[src/rtl/lock_ctrl_pkg.sv]
// Shared types, constants and the binary-to-BCD helper for the lock attempt controller.
package lock_ctrl_pkg;

    typedef enum logic {
        NORMAL  = 1'b0,
        LOCKOUT = 1'b1
    } state_t;

    // Largest two-digit BCD value and its binary equivalent.
    localparam logic [7:0] BCD_MAX   = 8'h99;
    localparam int         BIN_CLAMP = 99;

    // Converts a binary value in 0..99 to two BCD digits, tens digit in [7:4].
    function automatic logic [7:0] bin_to_bcd(input logic [6:0] bin);
        return (8'(bin / 7'd10) << 4) | 8'(bin % 7'd10);
    endfunction

endpackage

[src/rtl/bcd_down_counter.sv]
// Two-digit BCD down counter with parallel load, decrement enable and zero flag.
// Decrementing is suppressed at 00 so the count never wraps to 99.
module bcd_down_counter
    import lock_ctrl_pkg::*;
(
    input  logic       clock,
    input  logic       reset,
    input  logic       load,
    input  logic [7:0] load_value,
    input  logic       dec_en,
    output logic [7:0] count,
    output logic       zero
);

    logic [1:0][3:0] digit_reg;
    logic [1:0][3:0] digit_next;
    logic [1:0]      borrow;

    assign zero      = (digit_reg == '0);
    assign borrow[0] = dec_en && !zero;

    // Per-digit decrement; a digit at 0 rolls to 9 and borrows from the next digit.
    genvar gi;
    generate
        for (gi = 0; gi < 2; gi++) begin : g_digit
            assign digit_next[gi] = !borrow[gi]            ? digit_reg[gi] :
                                    (digit_reg[gi] == 4'd0) ? 4'd9 :
                                                              digit_reg[gi] - 4'd1;
            if (gi < 1) begin : g_borrow
                assign borrow[gi+1] = borrow[gi] && (digit_reg[gi] == 4'd0);
            end
        end
    endgenerate

    // Count register: load has priority over decrement; oversize loads saturate at 99.
    always_ff @(posedge clock or negedge reset) begin
        if (!reset) begin
            digit_reg <= '0;
        end else if (load) begin
            digit_reg <= (load_value > BCD_MAX) ? BCD_MAX : load_value;
        end else begin
            digit_reg <= digit_next;
        end
    end

    assign count = digit_reg;

endmodule

[src/rtl/lock_attempt_controller.sv]
// Forwards key pulses to the lock FSM, counts consecutive failed attempts and
// enforces an escalating timed lockout with a BCD seconds countdown.
module lock_attempt_controller
    import lock_ctrl_pkg::*;
#(
    parameter int CYCLES_PER_SEC = 50000000,
    parameter int LOCKOUT_SECS   = 10,
    parameter int MAX_FAILS      = 3,
    parameter int MAX_ESCALATION = 3
) (
    input  logic       clock,
    input  logic       reset,
    input  logic [3:0] key_in,
    input  logic       fsm_error,
    input  logic       fsm_locked,
    output logic [3:0] key_out,
    output logic       lockout_flag,
    output logic [3:0] fail_count,
    output logic [7:0] lockout_bcd
);

    localparam int PRESC_W = (CYCLES_PER_SEC > 1) ? $clog2(CYCLES_PER_SEC) : 1;
    localparam int LEVEL_W = (MAX_ESCALATION > 0) ? $clog2(MAX_ESCALATION + 1) : 1;
    localparam int DUR_W   = 8 + MAX_ESCALATION;

    localparam logic [PRESC_W-1:0] PRESC_RELOAD = PRESC_W'(CYCLES_PER_SEC - 1);
    localparam logic [LEVEL_W-1:0] LEVEL_MAX    = LEVEL_W'(MAX_ESCALATION);
    localparam logic [3:0]         FAILS_LIMIT  = 4'(MAX_FAILS);

    state_t             state_reg, state_next;
    logic [3:0]         key_out_reg, key_next;
    logic [3:0]         fail_reg, fail_next, fail_inc;
    logic [LEVEL_W-1:0] level_reg, level_next;
    logic [PRESC_W-1:0] presc_reg, presc_next;
    logic               error_d_reg, locked_d_reg;
    logic               key_pass, cnt_load, cnt_dec, cnt_zero;
    logic [7:0]         cnt_value, load_bcd;
    logic [DUR_W-1:0]   shifted_secs;
    logic [6:0]         clamped_secs;
    logic               fail_evt, success_evt;

    assign fail_evt    = fsm_error && !error_d_reg;
    assign success_evt = !fsm_locked && locked_d_reg;
    assign fail_inc    = fail_reg + 4'd1;

    // Lockout length for the current escalation level, clamped to 99 s.
    assign shifted_secs = DUR_W'(LOCKOUT_SECS) << level_reg;
    assign clamped_secs = (shifted_secs > DUR_W'(BIN_CLAMP)) ? 7'(BIN_CLAMP) : shifted_secs[6:0];
    assign load_bcd     = bin_to_bcd(clamped_secs);

    genvar gi;
    generate
        for (gi = 0; gi < 4; gi++) begin : g_key_gate
            assign key_next[gi] = key_in[gi] && key_pass;
        end
    endgenerate

    bcd_down_counter u_countdown (
        .clock      (clock),
        .reset      (reset),
        .load       (cnt_load),
        .load_value (load_bcd),
        .dec_en     (cnt_dec),
        .count      (cnt_value),
        .zero       (cnt_zero)
    );

    // Next-state logic: failure counting in NORMAL, countdown and exit in LOCKOUT.
    always_comb begin
        state_next = state_reg;
        key_pass   = 1'b0;
        fail_next  = fail_reg;
        level_next = level_reg;
        presc_next = presc_reg;
        cnt_load   = 1'b0;
        cnt_dec    = 1'b0;
        case (state_reg)
            NORMAL: begin
                key_pass = 1'b1;
                if (success_evt) begin
                    // A successful unlock outranks a simultaneous failure.
                    fail_next  = 4'd0;
                    level_next = '0;
                end else if (fail_evt) begin
                    if (fail_inc == FAILS_LIMIT) begin
                        state_next = LOCKOUT;
                        fail_next  = 4'd0;
                        cnt_load   = 1'b1;
                        presc_next = PRESC_RELOAD;
                        key_pass   = 1'b0;
                        level_next = (level_reg == LEVEL_MAX) ? level_reg : level_reg + 1'b1;
                    end else begin
                        fail_next = fail_inc;
                    end
                end
            end
            LOCKOUT: begin
                if (success_evt) begin
                    level_next = '0;
                end
                if (cnt_zero) begin
                    // Defensive exit; a loaded count is never zero.
                    state_next = NORMAL;
                    fail_next  = 4'd0;
                end else if (presc_reg == '0) begin
                    presc_next = PRESC_RELOAD;
                    cnt_dec    = 1'b1;
                    if (cnt_value == 8'h01) begin
                        state_next = NORMAL;
                        fail_next  = 4'd0;
                    end
                end else begin
                    presc_next = presc_reg - 1'b1;
                end
            end
            default: begin
                state_next = NORMAL;
            end
        endcase
    end

    // State, counters, gated key register and edge-detect history.
    always_ff @(posedge clock or negedge reset) begin
        if (!reset) begin
            state_reg    <= NORMAL;
            key_out_reg  <= 4'd0;
            fail_reg     <= 4'd0;
            level_reg    <= '0;
            presc_reg    <= '0;
            error_d_reg  <= 1'b0;
            locked_d_reg <= 1'b0;
        end else begin
            state_reg    <= state_next;
            key_out_reg  <= key_next;
            fail_reg     <= fail_next;
            level_reg    <= level_next;
            presc_reg    <= presc_next;
            error_d_reg  <= fsm_error;
            locked_d_reg <= fsm_locked;
        end
    end

    assign key_out      = key_out_reg;
    assign lockout_flag = (state_reg == LOCKOUT);
    assign fail_count   = fail_reg;
    assign lockout_bcd  = (state_reg == LOCKOUT) ? cnt_value : 8'h00;

endmodule

[config.mk]
export PLATFORM = ihp-sg13g2
export DESIGN_NAME = lock_attempt_controller
export DESIGN_NICKNAME = d
export VERILOG_FILES = /design/src/rtl/lock_ctrl_pkg.sv /design/src/rtl/bcd_down_counter.sv /design/src/rtl/lock_attempt_controller.sv
export SDC_FILE = /design/constraint.sdc
export NUM_CORES = 1
export LEC_CHECK = 0
export BUFFER_PORTS_ARGS = -buffer_cell sg13g2_buf_2
export CORE_MARGIN = 20
export CORE_UTILIZATION = 44
export CTS_CLUSTER_DIAMETER = 50
export CTS_CLUSTER_SIZE = 5
export DETAILED_ROUTE_END_ITERATION = 12
export PLACE_DENSITY_LB_ADDON = 0.25
export SLEW_MARGIN = 5
export SYNTH_ARGS = -nofsm -noshare
export SYNTH_HDL_FRONTEND = slang
export SYNTH_SLANG_ARGS = --single-unit
[constraint.sdc]
create_clock -name clock -period 1.4 [get_ports clock]
set_clock_uncertainty 0.05 [all_clocks]
set_input_delay 0.42 -clock clock [delete_from_list [all_inputs] [get_ports clock]]
set_output_delay 0.42 -clock clock [all_outputs]
set_load 0.01 [all_outputs]
==> flow_summary.yaml, run 1 <==
outcome:
  status: "finished, final reports clean"
worst_setup_path:
  crit_path_cell_trace: "buf_16, nand3b_1, nor4_2, o21ai_1, buf_4, buf_8, a21o_1, o21ai_1"
  worstPathArrival_ns: 1.41
  critPathSlowestCell: "nor4_2"
  critPathLaunchType: "primary input"
  cp_common_cell: "o21ai_1"
  required_ns: 1.44
  reg2reg_slack_ns: 0.07
  crit_fanout: 7
  critPathKind: "primary input to flip-flop"
  cpPeakStageDelay_ns: 0.22
  endpoint_kind: "flip-flop"
pwr:
  pwr-share-clk_pct: 14.9
  leakagePower_nw: 295
  p_seq_share_pct: 55.7
  ir_worst_vdd_uv: 12600
  internal-power_mw: 2.87
  switching_power_mw: 1.09
  pwr_density_cell_nw_per_um2: 705
  combPwrFrac_pct: 29.4
  p_sw_share_pct: 27.5
  finalPower_mw: 3.95
clock_tree:
  numCtsBuffers: 9
  clk_pin_slew_worst_paths_ns: 0.05
  cts_htree_levels: 3
  insertion_delay_ns: 0.23
  cts_tree: "done"
  clkSinkCount: 47
  clock_tree.root_cell: "buf_4"
  clock_path_buffers: 2
route:
  firstDrtPassIters: 4
  drt-metal2-wl_mm: 4.76
  wl_metal4_microns: 179
  vias: 2327
  postRouteAntennaNets: 0
  drt_iter0_drc: 141
  vias_per_cell: 5.89
  metal3_length_mm: 3.48
  wl_per_cell_microns: 21.3
  wl_mm: 8.43
  drc: 0
final_layout:
  final-seq-area_sq_um: 2310
  utilization_pct: 56.6
  fin_nets: 398
  finalNonFillerCells: 395
  largest_reg_flops: 26
  layout-drive-gt1-share_pct: 18.7
  area_delta_synth_final_pct: 24.4
  antennaDiodeCount: 0
  fill_cells: 557
  multi_input_area_sq_um: 2170
logic_synthesis:
  avgSynthCellArea_sq_um: 15.7
  synth_top_area_share_pct: 51.1
  synthTopCellsByCount: "54 x o21ai_1, 47 x dfrbpq_1, 26 x nor2_1"
  syn-instance-count: 287
  yosysMostFrequentCell: "o21ai_1"
  yosysTopAreaCell: "dfrbpq_1"
  syn-num-nets: 295
  synth.cell_area_sq_um: 4510
  ys_ff_latch: 47
  synthFlopType: "dfrbpq_1"
  ys_types: 25
  yosys_warnings: 1
  synth.area.top_cells: "dfrbpq_1 51%, o21ai_1 11%, a21oi_1 4.2%"
  yosysSeqAreaShare_pct: 51.1
job:
  drv_cap: 0
die:
  fp.dieH_microns: 141
  fp.coreArea_sq_um: 9910
  dieArea_sq_um: 19900
  rows: 26
  taps: 0
  fp.dieW_microns: 141
  initial_core_util_pct: 45.5
  io_pins: 25
sta:
  fin_ws_ns: 0.0370
  finalCritPeriodShare_pct: 97.4
  slew_viol_final: 0
  rsz0062_at_grt: "yes"
  fmax_ghz: 0.734
  relSlewSlack_pct: 87.6
  drv_fanout: 0
  tightest_slew_ns: 0.311
  period_minus_slack_ns: 1.36
  setup_viol: 0
  hold_viol: 0
place:
  place_inst: 368
  port_buffers: 24
  place_ws_ns: -0.186
  globalplace.congestion: 0.483
  dp_hpwl_mm: 6.43
grt:
  grt_overflow: 0
  grt_usage_pct: 5.88
  grt_pass1_vias: 2334
  grt_max_degree: 9
  antenna_found_initial: 0
  grt_pass1_wl_mm: 13.4
min_path:
  hp-class: "primary input to flip-flop"
metal layers:
layer   vias up  part of all wire, %  GRT usage (%)
Metal5        -                    0              0
Metal3       52                   41           9.02
Metal1     1263                    -              -
Metal2     1012                   57           15.3
Metal4        0                  2.1              0
timing repair:
| item | CTS | global route |
|---|---|---|
| setup buffers | 0 | 11 |
| pin swaps | 0 | 14 |
| resized for setup | 2 | 28 |
| endpoints found under the setup margin | 7 | 38 |
| hold buffers | 0 | 0 |
| cloned | 0 | 0 |
final timing paths:
path / from / to / depth (start not counted)
worst max-delay path: fsm_error / presc_reg[15]$_DFFE_PN0P_ / 8
max in group asynchronous: reset / presc_reg[14]$_DFFE_PN0P_ / 3
worst min register to register: presc_reg[7]$_DFFE_PN0P_ / presc_reg[7]$_DFFE_PN0P_ / 2
worst min-delay path: fsm_error / error_d_reg$_DFF_PN0_ / 1
worst max register to register: presc_reg[0]$_DFFE_PN0P_ / presc_reg[19]$_DFFE_PN0P_ / 7
min in group asynchronous: reset / error_d_reg$_DFF_PN0_ / 1
critical path: cells and delay by family:
kind                   cells  cell delay (ns)
AOI/OAI and AO/OA          3             0.38
buffers and inverters      3             0.27
and+or+nand+nor            2             0.34
cells in the final DEF (no fill, tap or decap):
cell type and n:
nand2_1 23, buf_8 1, nor3_1 10, buf_4 12, dfrbpq_2 6, nand3b_1 2
nor2_1 25, xnor2_1 4, or4_1 4, nand4_1 6, or3_1 3, inv_1 14
buf_1 60, a21oi_1 19, nand3_1 13, and3_1 1, or2_1 8, o21ai_1 54
nor2_2 1, nor2b_1 3, and2_1 13, buf_16 1, a21oi_2 2, nand2b_1 4
mux2_1 3, buf_2 41, a21o_1 9, dfrbpq_1 41, nor3_2 2, nor4_1 2
nor4_2 8
logic make-up (layout without fill, tap and decap cells):
logic type      count (synthesis)  count (layout)  synth area share (%)
simple gates                  128             128                  25.8
flops                          47              47                  51.1
mux                             3               3                  1.21
compound gates                 84              84                  17.6
xor+xnor                        4               4                  1.29
buf+inv                        21             129                  2.98
power by group through the flow:
stage / Clock [mW] / Combinational (mW) / Sequential (mW)
after floorplan: 0 / 0.630 / 2.24
after global placement: 0 / 1.04 / 2.21
after detailed placement: 0 / 1.05 / 2.22
after CTS: 0.609 / 1.06 / 2.19
after global routing: 0.655 / 1.31 / 2.22
final: 0.590 / 1.16 / 2.20
area by class of cell:
cell class / instances / share of cell area, %
inverters: 13 / 1.26
repair buffers: 100 / 15.6
multi-input cells: 219 / 38.7
clock inverters: 1 / 0.0971
clock buffers: 15 / 3.11
flip-flops and latches: 47 / 41.2
per-stage QoR:
| stage | TNS [ns] | hold slack [ns] | cell area [sq um] |
|---|---|---|---|
| 5_1_grt | -0.182 | 0.201 | 5610 |
| 2_1_floorplan | -0.0183 | 0.220 | 4530 |
| 3_3_place_gp | -2.72 | 0.234 | 5170 |
| 4_1_cts | 0 | 0.225 | 5370 |
| 3_5_place_dp | -4.44 | 0.240 | 5170 |
| 6_report | 0 | 0.230 | 5610 |
(Power assumes the default switching activity.)
==> inputs of run 2 (changes only) <==
SYNTH_HIERARCHICAL = 1   (was default)
==> flow_summary.yaml, run 2 <==
clock_tree:
  numCtsBuffers: 9
  insertion_delay_ns: 0.24
  clk_pin_slew_worst_paths_ns: 0.05
  clock_path_buffers: 2
  clock_tree.root_cell: "buf_4"
  cts_tree: "done"
  clkSinkCount: 47
  cts_htree_levels: 3
logic_synthesis:
  yosys_warnings: 4
  synthFlopType: "dfrbpq_1"
  ys_ff_latch: 47
  yosysSeqAreaShare_pct: 46.6
  synth_top_area_share_pct: 46.6
  syn-instance-count: 311
  synth.cell_area_sq_um: 4940
  ys_types: 36
  avgSynthCellArea_sq_um: 15.9
  synth.area.top_cells: "dfrbpq_1 47%, o21ai_1 4.6%, nor2_1 3.8%"
  synthTopCellsByCount: "47 x dfrbpq_1, 26 x nor2_1, 25 x nand2_1, 25 x o21ai_1, 20 x and2_1"
  yosysTopAreaCell: "dfrbpq_1"
  yosysMostFrequentCell: "dfrbpq_1"
route:
  drc: 0
  wl_per_cell_microns: 20.8
  firstDrtPassIters: 4
  drt_iter0_drc: 77
  postRouteAntennaNets: 0
  wl_mm: 9.13
  vias_per_cell: 5.81
  vias: 2550
final_layout:
  layout-drive-gt1-share_pct: 18.7
  layout_commonest_cell: "buf_1"
  area_delta_synth_final_pct: 24.5
  finalNonFillerCells: 439
  final_cell_mix: "83 x buf_1, 43 x dfrbpq_1, 28 x buf_2"
  fill_cells: 614
  largest_reg_flops: 26
  fin_nets: 442
  antennaDiodeCount: 0
grt:
  grt_pass1_vias: 2661
  grt_usage_pct: 5.90
  grt_max_degree: 9
  grt_pass1_wl_mm: 14.6
  grt_overflow: 0
  antenna_found_initial: 0
place:
  globalplace.congestion: 0.504
  dp_hpwl_mm: 7.06
  port_buffers: 24
  place_inst: 413
worst_setup_path:
  crit_fanout: 3
  critPathKind: "flip-flop to flip-flop"
  critPathLaunchType: "flip-flop"
  worstPathArrival_ns: 1.53
  required_ns: 1.46
  endpoint_kind: "flip-flop"
sta:
  fmax_ghz: 0.678
  tightest_slew_ns: 0.242
  final.setup.tns_ns: -0.205
  finalCritPeriodShare_pct: 105
  setup_viol: 4
  slew_viol_final: 0
  period_minus_slack_ns: 1.47
  drv_fanout: 0
  fin_ws_ns: -0.0747
  hold_viol: 0
  relSlewSlack_pct: 90.3
  rsz0062_at_grt: "yes"
min_path:
  hp-class: "primary input to flip-flop"
die:
  fp.dieW_microns: 146
  taps: 0
  rows: 27
  fp.dieH_microns: 146
  dieArea_sq_um: 21300
  initial_core_util_pct: 45.8
  fp.coreArea_sq_um: 10800
  io_pins: 25
pwr:
  ir_worst_vdd_uv: 4660
  leakagePower_nw: 319
  pwr_density_cell_nw_per_um2: 385
outcome:
  status: "complete, but fails checks"
  failed_checks: "setup timing"
job:
  drv_cap: 0
## run 2: changes by cell type after synthesis, sizes merged, moves of 3 or more
cell | previous run | this run
a22oi | 0 | 6
nor3 | 12 | 21
and2 | 13 | 20
a21oi | 21 | 17
or3 | 3 | 7
nand2 | 23 | 26
nor2b | 3 | 10
nand2b | 4 | 11
nand3b | 2 | 5
or2 | 8 | 12
a21o | 9 | 6
o21ai | 54 | 25
## run 2: logic make-up after synthesis
logic type / synth area share, %
and+or+nand+nor: 34.2
other: 0.147
DFF: 46.6
buffers and inverters: 4.41
xor gates and xnor gates: 1.47
muxes: 1.84
AOI/OAI and AO/OA: 11.3
## run 2: area by class of cell
| cell class | instances | area, sq um | area share [%] |
|---|---|---|---|
| Sequential cell | 47 | 2310 | 37.6 |
| Multi-Input combinational cell | 239 | 2470 | 40.3 |
| Timing Repair Buffer | 116 | 1050 | 17.2 |
| Inverter | 14 | 76.2 | 1.24 |
| Tie cell | 7 | 50.8 | 0.827 |
| Clock inverter | 1 | 5.44 | 0.0886 |
| Clock buffer | 15 | 174 | 2.83 |
## run 2: timing repair
item	4_1_cts	5_1_grt
setup buffers	1	9
pin swaps	5	18
hold buffers	0	0
endpoints found under the setup margin	21	43
resized for setup	2	19
## run 2: through the flow
| step | total power [mW] | area (sq um) | setup WS [ns] | utilization, % | hold WS, ns |
|---|---|---|---|---|---|
| floorplan | 1.74 | 5000 | -0.212 | - | 0.232 |
| global placement | 1.78 | 5790 | -0.0936 | 53.7 | 0.261 |
| detailed placement | 1.78 | 5790 | -0.103 | 53.7 | 0.266 |
| CTS | 2.38 | 5990 | -0.0945 | 55.6 | 0.230 |
| global route | 2.43 | 6150 | -0.208 | 57.0 | 0.210 |
| finish | 2.37 | 6150 | -0.0747 | 57.0 | 0.240 |
## run 2: final timing paths
kind                                                     to  cells past startpoint  slack, ns                     start
setup / recovery           u_countdown/count[6]$_DFFE_PN0P_                      8      -0.07  presc_reg[7]$_DFFE_PN0P_
hold reg to reg                    level_reg[1]$_DFFE_PN0P_                      2       0.28  level_reg[1]$_DFFE_PN0P_
min in group asynchronous         fail_count[0]$_DFFE_PN0P_                      1       0.38                     reset
setup reg to reg           u_countdown/count[6]$_DFFE_PN0P_                      8      -0.07  presc_reg[7]$_DFFE_PN0P_
hold / removal                       locked_d_reg$_DFF_PN0_                      1       0.24                fsm_locked
max in group asynchronous  u_countdown/count[5]$_DFFE_PN0P_                      2       0.60                     reset
## run 2: worst max-delay path, cell delays in order (launching register included)
cell      delay, ns
dfrbpq_2       0.19
nor4_2         0.17
nand4_1        0.16
or2_2          0.18
nor2_2         0.07
nand2b_2       0.06
nor4_2         0.18
mux2_1         0.21
o21ai_1        0.08
## run 2: metal layers
metal	wire, microns	share of wire (%)	vias to the layer above	track usage [%]
Metal1	-	-	1373	-
Metal2	4700	52	1144	13.9
Metal3	4290	47	33	10.1
Metal4	136	1.5	0	0
Metal5	0	0	-	0
## run 2: where the power goes
part	total, mW	switching [mW]	internal [mW]
combinational	0.0540	0.0304	0.0236
clock	0.607	0.320	0.287
sequential	1.71	0.00200	1.70
==> inputs of run 3 (changes only) <==
CORE_UTILIZATION = 40   (was 44)
HOLD_SLACK_MARGIN = 0.08   (was default)
clock period = 1.36 ns   (was 1.4 ns; I/O delays follow)
==> flow_summary.yaml, run 3 (synthesized netlist as in run 2, its figures left out) <==
min_path:
  hp-class: "primary input to flip-flop"
worst_setup_path:
  reg2reg_to: "u_countdown/count[4]$_DFFE_PN0P_"
  critPathLaunch: "presc_reg[10]$_DFFE_PN0P_"
  critPathLaunchType: "flip-flop"
  endpoint_kind: "flip-flop"
  reg2reg_from: "presc_reg[10]$_DFFE_PN0P_"
  required_ns: 1.42
  crit_fanout: 4
  endpoint: "u_countdown/count[4]$_DFFE_PN0P_"
  worstPathArrival_ns: 1.58
  rr_worst_depth: 9
  critPathKind: "flip-flop to flip-flop"
  reg2reg_slack_ns: -0.16
sta:
  rsz0062_at_grt: "yes"
  drv_fanout: 0
  hold_slack_ns: 0.220
  relSlewSlack_pct: 91.6
  finalCritPeriodShare_pct: 112
  slew_viol_final: 0
  fin_ws_ns: -0.162
  tightest_slew_ns: 0.212
  fmax_ghz: 0.657
  hold_viol: 0
  setup_viol: 13
  period_minus_slack_ns: 1.52
pwr:
  leakagePower_nw: 368
  ir_worst_vdd_uv: 4160
  finalPower_mw: 2.43
  pwr_density_cell_nw_per_um2: 381
clock_tree:
  numCtsBuffers: 9
  clk_pin_slew_worst_paths_ns: 0.05
  cts_htree_levels: 3
  clock_tree.root_cell: "buf_4"
  ctsHoldBuffers: 0
  clkSinkCount: 47
  cts_tree: "done"
  insertion_delay_ns: 0.24
  clock_path_buffers: 2
final_layout:
  multi_input_area_sq_um: 2510
  final-seq-area_sq_um: 2310
  layout_commonest_cell: "buf_1"
  antennaDiodeCount: 0
  final_cell_mix: "95 x buf_1, 43 x dfrbpq_1, 34 x buf_2"
  layout-drive-gt1-share_pct: 21.4
  area_delta_synth_final_pct: 29.5
  fin_nets: 462
  largest_reg_flops: 26
  fill_cells: 677
die:
  io_pins: 25
  fp.dieH_microns: 151
  fp.dieW_microns: 151
  fp.coreArea_sq_um: 11700
  rows: 28
  taps: 0
  initial_core_util_pct: 42.1
  dieArea_sq_um: 22800
grt:
  grt_pass1_vias: 2561
  grt_overflow: 0
  antenna_found_initial: 0
  grt_usage_pct: 5.71
  grt_pass1_wl_mm: 14.6
  grt_max_degree: 9
route:
  metal3_length_mm: 4.51
  firstDrtPassIters: 4
  postRouteAntennaNets: 0
  vias: 2598
  wl_per_cell_microns: 20.3
  vias_per_cell: 5.66
  drt-metal2-wl_mm: 4.68
  drc: 0
  wl_mm: 9.32
  drt_iter0_drc: 91
  wl_metal4_microns: 129
place:
  dp_hpwl_mm: 7.08
  port_buffers: 24
  globalplace.congestion: 0.488
job:
  drv_cap: 0
outcome:
  status: "complete, but fails checks"
  failed_checks: "setup timing"
## run 3: changes by cell type in the layout (fill, tap and decap cells not counted), sizes merged
cell	before	now
buf	131	151
## run 3: critical path, cell delays in order, from the launching register on
cell	delay, ns
dfrbpq_2	0.19
nor4_2	0.17
nand4_1	0.19
or2_2	0.19
nor2_2	0.07
nand2b_2	0.08
buf_8	0.09
or3_1	0.13
nand3b_1	0.14
o21ai_1	0.10
## run 3: area by class of cell
type	count	share of cell area, %
Clock buffer	15	2.72
Clock inverter	1	0.0851
Inverter	14	1.19
Multi-Input combinational cell	239	39.2
Sequential cell	47	36.1
Tie cell	7	0.794
Timing Repair Buffer	136	19.9
## run 3: how the worst min path moves through the flow
stage | from | to | slack (ns) | cells past startpoint
floorplan | presc_reg[10]$_DFFE_PN0P_ | presc_reg[10]$_DFFE_PN0P_ | 0.23 | 2
global placement | level_reg[1]$_DFFE_PN0P_ | level_reg[1]$_DFFE_PN0P_ | 0.26 | 2
detailed placement | level_reg[1]$_DFFE_PN0P_ | level_reg[1]$_DFFE_PN0P_ | 0.26 | 2
CTS | fsm_locked | locked_d_reg$_DFF_PN0_ | 0.21 | 1
global route | fsm_locked | locked_d_reg$_DFF_PN0_ | 0.19 | 1
finish | fsm_locked | locked_d_reg$_DFF_PN0_ | 0.22 | 1
## run 3: report_power, final
| part | internal [mW] | switching [mW] |
|---|---|---|
| clock network | 0.295 | 0.328 |
| logic | 0.0227 | 0.0318 |
| registers | 1.75 | 0.00193 |
| total | 2.07 | 0.362 |
## run 3: metrics by stage
stage	area, sq um	util, %	instances	setup TNS, ns	setup WS [ns]
2_1_floorplan	5020	-	317	-0.902	-0.252
3_3_place_gp	5850	49.8	426	-1.18	-0.105
3_5_place_dp	5850	49.8	426	-1.61	-0.177
4_1_cts	6100	52.0	445	-0.820	-0.149
5_1_grt	6400	54.5	459	-3.13	-0.258
6_report	6400	54.5	459	-0.931	-0.162
## run 3: repair_timing
item,4_1_cts,5_1_grt
setup buffers,3,14
endpoints found under the setup margin,32,44
pin swaps,3,23
gates resized for setup,11,29
## run 3: per-layer routing
layer | share of wire (%) | GRT usage, % | vias up
Metal1 | - | - | 1411
Metal2 | 50 | 12.3 | 1148
Metal3 | 48 | 10.7 | 37
Metal4 | 1.4 | 0 | 2
Metal5 | 0.14 | 0 | -
